### config.mk
export PLATFORM = ihp-sg13g2
export DESIGN_NAME = instr_fetch_unit
export DESIGN_NICKNAME = d
export VERILOG_FILES = /design/src/rtl/mips_pkg.sv /design/src/rtl/instr_fetch_unit.sv
export SDC_FILE = /design/constraint.sdc
export NUM_CORES = 1
export LEC_CHECK = 0
export ABC_CLOCK_PERIOD_IN_PS = 2650
export BUFFER_PORTS_ARGS = -buffer_cell sg13g2_buf_4
export CORE_UTILIZATION = 55
export DETAILED_ROUTE_END_ITERATION = 7
export PLACE_DENSITY = 0.84
export SETUP_SLACK_MARGIN = 0.2
export SLEW_MARGIN = 20
export SYNTH_ARGS = -nofsm -noshare
export SYNTH_HDL_FRONTEND = slang
export SYNTH_SLANG_ARGS = --single-unit
### constraint.sdc
create_clock -name clk -period 2.65 [get_ports clk]
set_input_delay 0.3975 -clock clk [delete_from_list [all_inputs] [get_ports clk]]
set_output_delay 0.3975 -clock clk [all_outputs]
set_load 0.01 [all_outputs]
### src/rtl/mips_pkg.sv
// rtl/mips_pkg.sv - shared fetch-side constants and FSM state encoding
package mips_pkg;

    localparam int          ADDR_W   = 32;
    localparam int          INSTR_W  = 32;
    localparam logic [31:0] RESET_PC = 32'h0000_0000;
    localparam logic [31:0] PC_STEP  = 32'h0000_0004;

    typedef enum logic [1:0] {
        S_IDLE  = 2'd0,
        S_RUN   = 2'd1,
        S_FAULT = 2'd2
    } ifu_state_t;

endpackage

### src/rtl/instr_fetch_unit.sv
// rtl/instr_fetch_unit.sv - instruction fetch initiator: PC, imem address, valid/ready to decode
//
// Owns the PC, issues one address per cycle to a registered-read instruction
// memory, pairs each returned word with its PC and hands it to decode.
// Optional feature macro: IFU_ALIGN_CHECK_EN (misaligned redirect -> sticky fault).
//
// Ports:
//   clk, reset        clock; asynchronous active-high reset
//   fetch_en          1 = keep fetching, 0 = drain the pending word and idle
//   redirect_valid/pc one-cycle redirect pulse and its byte target
//   imem_addr         combinational address to instruction memory
//   imem_instruction  memory read data (one cycle after imem_addr)
//   out_valid/ready   handshake to decode; out_instr/out_pc carry the word
//   fetch_fault       misaligned redirect seen (macro build only, else 0)
module instr_fetch_unit
    import mips_pkg::*;
#(
    parameter int                ADDR_W   = mips_pkg::ADDR_W,
    parameter int                INSTR_W  = mips_pkg::INSTR_W,
    parameter logic [ADDR_W-1:0] RESET_PC = ADDR_W'(mips_pkg::RESET_PC),
    parameter logic [ADDR_W-1:0] PC_STEP  = ADDR_W'(mips_pkg::PC_STEP)
) (
    input  logic               clk,
    input  logic               reset,
    input  logic               fetch_en,
    input  logic               redirect_valid,
    input  logic [ADDR_W-1:0]  redirect_pc,
    output logic [ADDR_W-1:0]  imem_addr,
    input  logic [INSTR_W-1:0] imem_instruction,
    output logic               out_valid,
    input  logic               out_ready,
    output logic [INSTR_W-1:0] out_instr,
    output logic [ADDR_W-1:0]  out_pc,
    output logic               fetch_fault
);

    localparam logic [ADDR_W-1:0] WORD_MASK = ~ADDR_W'(3);

    ifu_state_t        state;
    ifu_state_t        state_n;
    logic [ADDR_W-1:0] fetch_pc;
    logic [ADDR_W-1:0] fetch_pc_n;
    logic [ADDR_W-1:0] resp_pc;
    logic [ADDR_W-1:0] resp_pc_n;
    logic              resp_valid;
    logic              resp_valid_n;

    logic              hold;
    logic [ADDR_W-1:0] redir_pc;
    logic              redir_misaligned;
    logic              redir_ok;

    // A presented word that decode refuses: replay its address so the
    // memory re-presents the same data next cycle instead of buffering it.
    assign hold = resp_valid & ~out_ready;

`ifdef IFU_ALIGN_CHECK_EN
    assign redir_pc         = redirect_pc;
    assign redir_misaligned = redirect_valid & (redirect_pc[1:0] != 2'b00);
`else
    // Low bits are dropped so a redirect always lands on a word boundary.
    assign redir_pc         = redirect_pc & WORD_MASK;
    assign redir_misaligned = 1'b0;
`endif

    assign redir_ok = redirect_valid & ~redir_misaligned;

    // A misaligned target is never sent to memory; the address stays at fetch_pc.
    always_comb begin
        if (redir_ok) begin
            imem_addr = redir_pc;
        end else if (hold && !redir_misaligned) begin
            imem_addr = resp_pc;
        end else begin
            imem_addr = fetch_pc;
        end
    end

    assign out_valid = resp_valid & ~redirect_valid & (state != S_FAULT);
    assign out_instr = imem_instruction;
    assign out_pc    = resp_pc;

`ifdef IFU_ALIGN_CHECK_EN
    assign fetch_fault = (state == S_FAULT);
`else
    assign fetch_fault = 1'b0;
`endif

    always_ff @(posedge clk or posedge reset) begin
        if (reset) begin
            state      <= S_IDLE;
            fetch_pc   <= RESET_PC;
            resp_pc    <= RESET_PC;
            resp_valid <= 1'b0;
        end else begin
            state      <= state_n;
            fetch_pc   <= fetch_pc_n;
            resp_pc    <= resp_pc_n;
            resp_valid <= resp_valid_n;
        end
    end

    always_comb begin
        state_n      = state;
        fetch_pc_n   = fetch_pc;
        resp_pc_n    = resp_pc;
        resp_valid_n = resp_valid;

        if (redir_misaligned) begin
            state_n      = S_FAULT;
            resp_valid_n = 1'b0;
        end else begin
            case (state)
                S_RUN: begin
                    if (redir_ok) begin
                        resp_pc_n    = redir_pc;
                        fetch_pc_n   = redir_pc + PC_STEP;
                        resp_valid_n = 1'b1;
                    end else if (hold) begin
                        resp_valid_n = 1'b1;
                    end else if (fetch_en) begin
                        resp_pc_n    = fetch_pc;
                        fetch_pc_n   = fetch_pc + PC_STEP;
                        resp_valid_n = 1'b1;
                    end else begin
                        // Leaving on this edge: the word just accepted was the last one.
                        resp_valid_n = 1'b0;
                    end
                    if (!fetch_en && !hold) begin
                        state_n = S_IDLE;
                    end
                end
                S_IDLE: begin
                    resp_valid_n = hold;
                    if (redir_ok) begin
                        fetch_pc_n   = redir_pc;
                        resp_valid_n = 1'b0;
                    end
                    if (fetch_en) begin
                        state_n = S_RUN;
                    end
                end
                S_FAULT: begin
                    resp_valid_n = 1'b0;
                    if (redir_ok) begin
                        if (fetch_en) begin
                            state_n      = S_RUN;
                            resp_pc_n    = redir_pc;
                            fetch_pc_n   = redir_pc + PC_STEP;
                            resp_valid_n = 1'b1;
                        end else begin
                            state_n    = S_IDLE;
                            fetch_pc_n = redir_pc;
                        end
                    end
                end
                default: begin
                    state_n      = S_IDLE;
                    resp_valid_n = 1'b0;
                end
            endcase
        end
    end

endmodule

==> results of run 1 <==
cell type report:
cell class | instances | area, µm² | area share, %
multi-input cells | 441 | 4740 | 46.7
flip-flops and latches | 62 | 3040 | 29.9
repair buffers | 161 | 1880 | 18.5
clock buffers | 17 | 392 | 3.86
inverters | 9 | 49.0 | 0.483
tie cells | 5 | 36.3 | 0.358
clock inverters | 2 | 10.9 | 0.107
synth_stat cells (all sizes together) (6+ instances only):
cell    count
o21ai      60
and3        6
nand2b     25
mux2       35
nor3       21
buf        90
xor2       30
nor4       13
nor2b      15
nand3      17
a21oi      52
and2       31
inv         9
nand4      14
dfrbpq     62
nor2       15
xnor2      16
nand2      62
a21o       15
cells by family after synthesis:
| kind of cell | count (synthesis) | synth area share (%) |
|---|---|---|
| xor gates and xnor gates | 46 | 7.70 |
| muxes | 35 | 7.34 |
| other | 1 | 0.0837 |
| and+or+nand+nor | 227 | 24.9 |
| buffers and inverters | 99 | 10.3 |
| DFF | 62 | 35.0 |
| AOI/OAI and AO/OA | 133 | 14.7 |
metrics by stage:
step                setup WS, ns  power (mW)
finish                     0.616        2.81
global route               0.453        2.93
CTS                        0.596        2.83
detailed placement         0.349        2.09
global placement           0.424        2.06
floorplan                  0.926        1.83
state kept, by name, summed over array words and instances (netlist names):
register / count
fetch_pc: 30
out_pc: 30
resp_valid: 1
state: 1
layer usage:
| layer | GRT usage, % | vias up | routed length [µm] |
|---|---|---|---|
| Metal1 | - | 2252 | - |
| Metal2 | 26.4 | 2078 | 9950 |
| Metal3 | 14.7 | 183 | 7840 |
| Metal4 | 0.491 | 7 | 1040 |
| Metal5 | 0 | - | 72 |
critical path, cell delays in order (launching register included):
cell and delay [ns]:
dfrbpq_1 0.20, nor2b_1 0.38, buf_1 0.27, and2_1 0.14
a21oi_1 0.03, o21ai_1 0.15, buf_4 0.14
final timing paths:
path / startpoint / end / slack, ns / cells after the start
setup / recovery: resp_valid / imem_addr[31] / 0.62 / 6
max in group asynchronous: reset / fetch_pc[17] / 1.72 / 4
hold / removal: fetch_en / state[0] / 0.25 / 2
min in group asynchronous: reset / out_pc[21] / 0.36 / 2
setup reg to reg: fetch_pc[2] / fetch_pc[31] / 0.75 / 7
hold reg to reg: out_pc[24] / out_pc[24] / 0.30 / 2
where the power goes:
| group | switching, mW | total, mW | internal, mW |
|---|---|---|---|
| sequential | 0.0782 | 1.49 | 1.41 |
| clock | 0.279 | 0.736 | 0.456 |
| combinational | 0.277 | 0.586 | 0.309 |
| total | 0.635 | 2.81 | 2.18 |
==> results.md, run 1 <==
* Status: finished, violations left
* Failing checks: fanout limit
* Vias per Instance at 6.48
* Clk_skew at 0.00521 ns
* Ports at 167
* Critical Path RT at 2.25 ns
* Die H at 161 µm
* CP startpoint kind: register
* CTS Buf Count at 17
* # fillers at 751
* FMAX at 492 MHz
* Crit path DAT at 1.64 ns
* Hold Vio Cnt, Final at 0
* Die X-Extent at 161 µm
* Worst slew margin at 82.9%
* Syn Area/Cell at about 14 µm²
* Non-filler cells, final at approximately 700
* H-tree depth at 4
* Most common cell after layout, fill and taps aside: buf_4
* Final worst path period share at 76.8%
* CP Class: reg -> out
* Crit path max fanout at 8
* Die area at 25,800 µm²
* Post-synthesis cell type count at 35
* Ys Warns at 1
* Pwr/cell area at 277 nW/µm²
* Drt first pass iters at 4
* CTS tree: done
* Share of layout cells above drive strength 1 at 19.2%
* Pin count of the biggest net entering global routing at 17
* Biggest area consumer among synthesized cells: dfrbpq_1
* Final-report max-slew violation count at 0
* # diodes at 0
* Post-synth top flop: dfrbpq_1
* RSZ-0062 raised after global routing: no
* Vias at 4,520
* DP Area at just under 10,000 µm²
* Placed insts at approximately 680
* Nets at 766
* Setup tns final at 0 ns
* Post-synth top area share at 35.0%
* Mapped Cells at 603
* Iteration-0 DRC Markers at 252
* Yosys reg bits at between 60 and 70
* Synth area leaders: dfrbpq_1 (35%), mux2_1 (7.1%), o21ai_1 (6.3%), buf_1 (5.5%), a21oi_1 (5.4%)
* Setup Fix Bufs, Post-CTS at 0
* Starting Density at 57.2%
* Skew-Pair Late Insertion Delay at about 0.33 ns
* First-pass GRT wire length at between 30,000 and 40,000 µm
* Port bufs at between 90 and 100
* Nature of the critical path endpoint: primary output
* Tmin final at ~2.0 ns
* Syn Std Cell Area at 8670 µm²
* CTS root buffer: buf_4
* Post-CTS sizing at 0
* Hold WC Path Type: in -> reg
* GRT Util Overall at between 10% and 20%
* Post-synthesis sequential area ratio at 35.0%
* Final setup violation count at 0
* GRT overflow at 0
* Gpl congestion at 0.495
* Final Cell Area at 10,100 µm²
* # rows at 32
* Routed len/inst at roughly 27 µm
* Tapcell count at 0
* Worst-Margin Slew at 0.430 ns
* Most frequent cells in the layout: buf_4 (96), dfrbpq_1 (62), buf_1 (62), nand2_1 (61), o21ai_1 (60)
* Max IR drop VDD at 4.51 mV
* P&R area growth vs syn at 17.0%
* DP HPWL at roughly 15,000 µm
* # clock sinks at 62
* Hold slack at around 0.25 ns
* Clock Tree Buf Depth at 2
* Overall routed net length at roughly 19,000 µm
* Hold buffer count at cts at 0
* Worst-path clk slew at roughly 0.03 ns
* Max-Cap Viols at 0
* ANT nets after route at 0
* Post-Route Utilization at 66.9%
* Vias in the first global route at between 4,000 and 5,000
* CORE AREA at around 15,000 µm²
* P_leak at 386 nW
* Max-fanout violation count at 1
* Residual DRC at 0
* Initial antenna violation count at 0
(Power assumes the default switching activity.)
==> run 2, diff against run 1 <==
- ABC_CLOCK_PERIOD_IN_PS: 2650 -> 1730
- CORE_UTILIZATION: 55 -> 49
- PLACE_DENSITY: 0.84 -> 0.79
- clock period: 2.65 -> 1.73 ns (I/O delays scaled with it)
==> results.md, run 2 (synthesis gave the netlist of run 1 again) <==
* Clk_skew at 0.00495 ns (was 0.00521 ns)
* Status: finished, violations left (unchanged)
* Max-fanout violation count at 1 (unchanged)
* Worst r2r path cells at 8 (was 7)
* Nature of the critical path endpoint: primary output (unchanged)
* DP Area at 10,200 µm² (was 9740 µm²)
* Pwr/cell area at 405 nW/µm² (was 277 nW/µm²)
* Hold buffer count at cts at 0 (unchanged)
* Register area at 3040 µm² (about the same)
* Setup tns final at 0 ns (unchanged)
* Multi-input logic area at 4770 µm² (was 4740 µm²)
* RR Endpoint: fetch_pc[25] (was fetch_pc[31])
* Gpl congestion at 0.508 (was 0.495)
* Worst Hold Launch: fetch_en (unchanged)
* Failing checks: fanout limit (unchanged)
* Vias at 4,764 (was 4,520)
* Ports at 167 (unchanged)
* Cell chain of the critical path: nor2b_2 > buf_8 > buf_2 > and2_1 > a21oi_1 > o21ai_1 > buf_4 (was nor2b_1 > buf_1 > and2_1 > a21oi_1 > o21ai_1 > buf_4)
* Non-filler cells, final at 751 (was 697)
* Most frequent cells in the layout: buf_4 (107), buf_1 (81), nand2_1 (61), o21ai_1 (60), dfrbpq_1 (58) (was buf_4 (96), dfrbpq_1 (62), buf_1 (62), nand2_1 (61), o21ai_1 (60))
* Critical path's top delay family: buffers and inverters (was simple AND/OR/NAND/NOR gates)
* Skew-Pair Late Insertion Delay at 0.34 ns (was 0.33 ns)
* Iteration-0 DRC Markers at 314 (was 252)
* Vias in the first global route at 4,722 (was 4,557)
* Final Cell Area at 10,800 µm² (was 10,100 µm²)
* Final worst path period share at 87.1%
* Hold-critical path endpoint: state[0] (unchanged)
* Die H at 168 µm (was 161 µm)
* Worst-path clk slew at 0.03 ns (about the same)
* Hold WC Path Type: in -> reg (unchanged)
* Die area at 28,200 µm² (was 25,800 µm²)
* # rows at 34 (was 32)
* Vias per Instance at 6.34 (was 6.48)
* Nets at 820 (was 766)
* Hold Crit Depth at 2 (unchanged)
* H-tree depth at 4 (unchanged)
* Final-report max-slew violation count at 0 (unchanged)
* Sequential Power Share at 52.3% (was 53.0%)
* Placed insts at 726 (was 678)
* Pin count of the biggest net entering global routing at 17 (unchanged)
* CP startpoint kind: register (unchanged)
* Drt first pass iters at 4 (unchanged)
* Residual DRC at 0 (unchanged)
* Max incr delay on CP at 0.20 ns (was 0.38 ns)
* Metal3 WL at 8070 µm (was 7840 µm)
* DP HPWL at 15,800 µm (was 14,900 µm)
* # clock sinks at 62 (unchanged)
* Metal2 wire length at 11,000 µm (was 9950 µm)
* CP Class: reg -> out (unchanged)
* Post-Route Utilization at 63.5% (was 66.9%)
* Most common cell after layout, fill and taps aside: buf_4 (unchanged)
* Clock Tree Buf Depth at 2 (unchanged)
* Routed len/inst at 26.7 µm (was 27.1 µm)
* Max IR drop VDD at 6.88 mV (was 4.51 mV)
* Crit path max fanout at 3 (was 8)
* Metal4 WL at 1030 µm (was 1040 µm)
* Worst R2R Start: fetch_pc[2] (unchanged)
* First-pass GRT wire length at 31,900 µm (was 30,200 µm)
* Max-Cap Viols at 0 (unchanged)
* Worst path bufs/invs at 3 (was 2)
* Combinational power share at 22.1% (was 20.8%)
* FMAX at 664 MHz
* Pint at 3.39 mW (was 2.18 mW)
* Port bufs at 95 (unchanged)
* Tmin final at 1.51 ns
* Overall routed net length at 20,100 µm (was 18,900 µm)
* ANT nets after route at 0 (unchanged)
* P_sw at 0.986 mW (was 0.635 mW)
* P_leak at 475 nW (was 386 nW)
* Initial antenna violation count at 0 (unchanged)
* # fillers at 852 (was 751)
* Final Power at 4.38 mW (was 2.81 mW)
* GRT Util Overall at 9.80% (was 10.0%)
* Final setup violation count at 0 (unchanged)
* CTS Buf Count at 17 (unchanged)
* CTS tree: done (unchanged)
* P&R area growth vs syn at 24.6% (was 17.0%)
* Tapcell count at 0 (unchanged)
* Slowest CP cell: dfrbpq_2 (was nor2b_1)
* Critical Path RT at 1.47 ns (was 2.25 ns)
* FF-to-FF setup slack at 0.27 ns (was 0.75 ns)
* Share of layout cells above drive strength 1 at 24.0% (was 19.2%)
* Starting Density at 50.9% (was 57.2%)
* Hold Vio Cnt, Final at 0 (unchanged)
* CORE AREA at 17,000 µm² (was 15,200 µm²)
* CP Launch Point: resp_valid (unchanged)
* RSZ-0062 raised after global routing: yes (was no)
* Max layer used: Metal5 (unchanged)
* Sw Share at 22.5% (was 22.6%)
* Worst-Margin Slew at 0.241 ns (was 0.430 ns)
* Die X-Extent at 168 µm (was 161 µm)
* Worst slew margin at 90.4% (was 82.9%)
* GRT overflow at 0 (unchanged)
* Clock power share at 25.6% (was 26.2%)
* Crit path DAT at 1.25 ns (was 1.64 ns)
* # diodes at 0 (unchanged)
* CTS root buffer: buf_4 (unchanged)
-- run 2: cell types whose count changed in the layout (fill, tap and decap cells not counted), sizes merged --
cell | previous run | this run
buf | 178 | 232
-- run 2: metrics by stage --
stage	hold WS, ns	worst slack [ns]
finish	0.106	0.223
global route	0.0835	0.134
floorplan	0.289	0.262
global placement	0.287	0.0532
detailed placement	0.292	-0.0190
CTS	0.0955	0.183
-- run 2: worst max-delay path by stage --
stage | to | slack, ns | cells after the start
6_report | imem_addr[19] | 0.22 | 7
2_1_floorplan | fetch_pc[16] | 0.26 | 11
3_3_place_gp | fetch_pc[29] | 0.05 | 11
3_5_place_dp | fetch_pc[29] | -0.02 | 11
5_1_grt | imem_addr[9] | 0.13 | 7
4_1_cts | imem_addr[3] | 0.18 | 6
-- run 2: layout make-up --
| type | instances | share of cell area, % |
|---|---|---|
| clock buffers | 17 | 3.63 |
| clock inverters | 2 | 0.101 |
| inverters | 9 | 0.470 |
| multi-input cells | 441 | 44.1 |
| flip-flops and latches | 62 | 28.2 |
| tie cells | 5 | 0.336 |
| repair buffers | 215 | 23.2 |
-- run 2: power by group through the flow --
stage	sequential [mW]	clock, mW	combinational (mW)
2_1_floorplan	2.28	0	0.508
3_3_place_gp	2.29	0	0.905
3_5_place_dp	2.30	0	0.932
4_1_cts	2.29	1.13	0.952
5_1_grt	2.31	1.20	1.05
6_report	2.29	1.12	0.968
-- run 2: what timing repair did --
item | in CTS | in global routing
pin swaps | 2 | 15
gates resized for setup | 17 | 22
cloned | 0 | 0
setup buffers | 2 | 4
endpoints found under the setup margin | 24 | 58
-- run 2: layer usage --
layer	up-vias	global-route usage [%]
Metal1	2366	-
Metal2	2202	26.8
Metal3	192	13.6
Metal4	4	0.355
Metal5	-	0
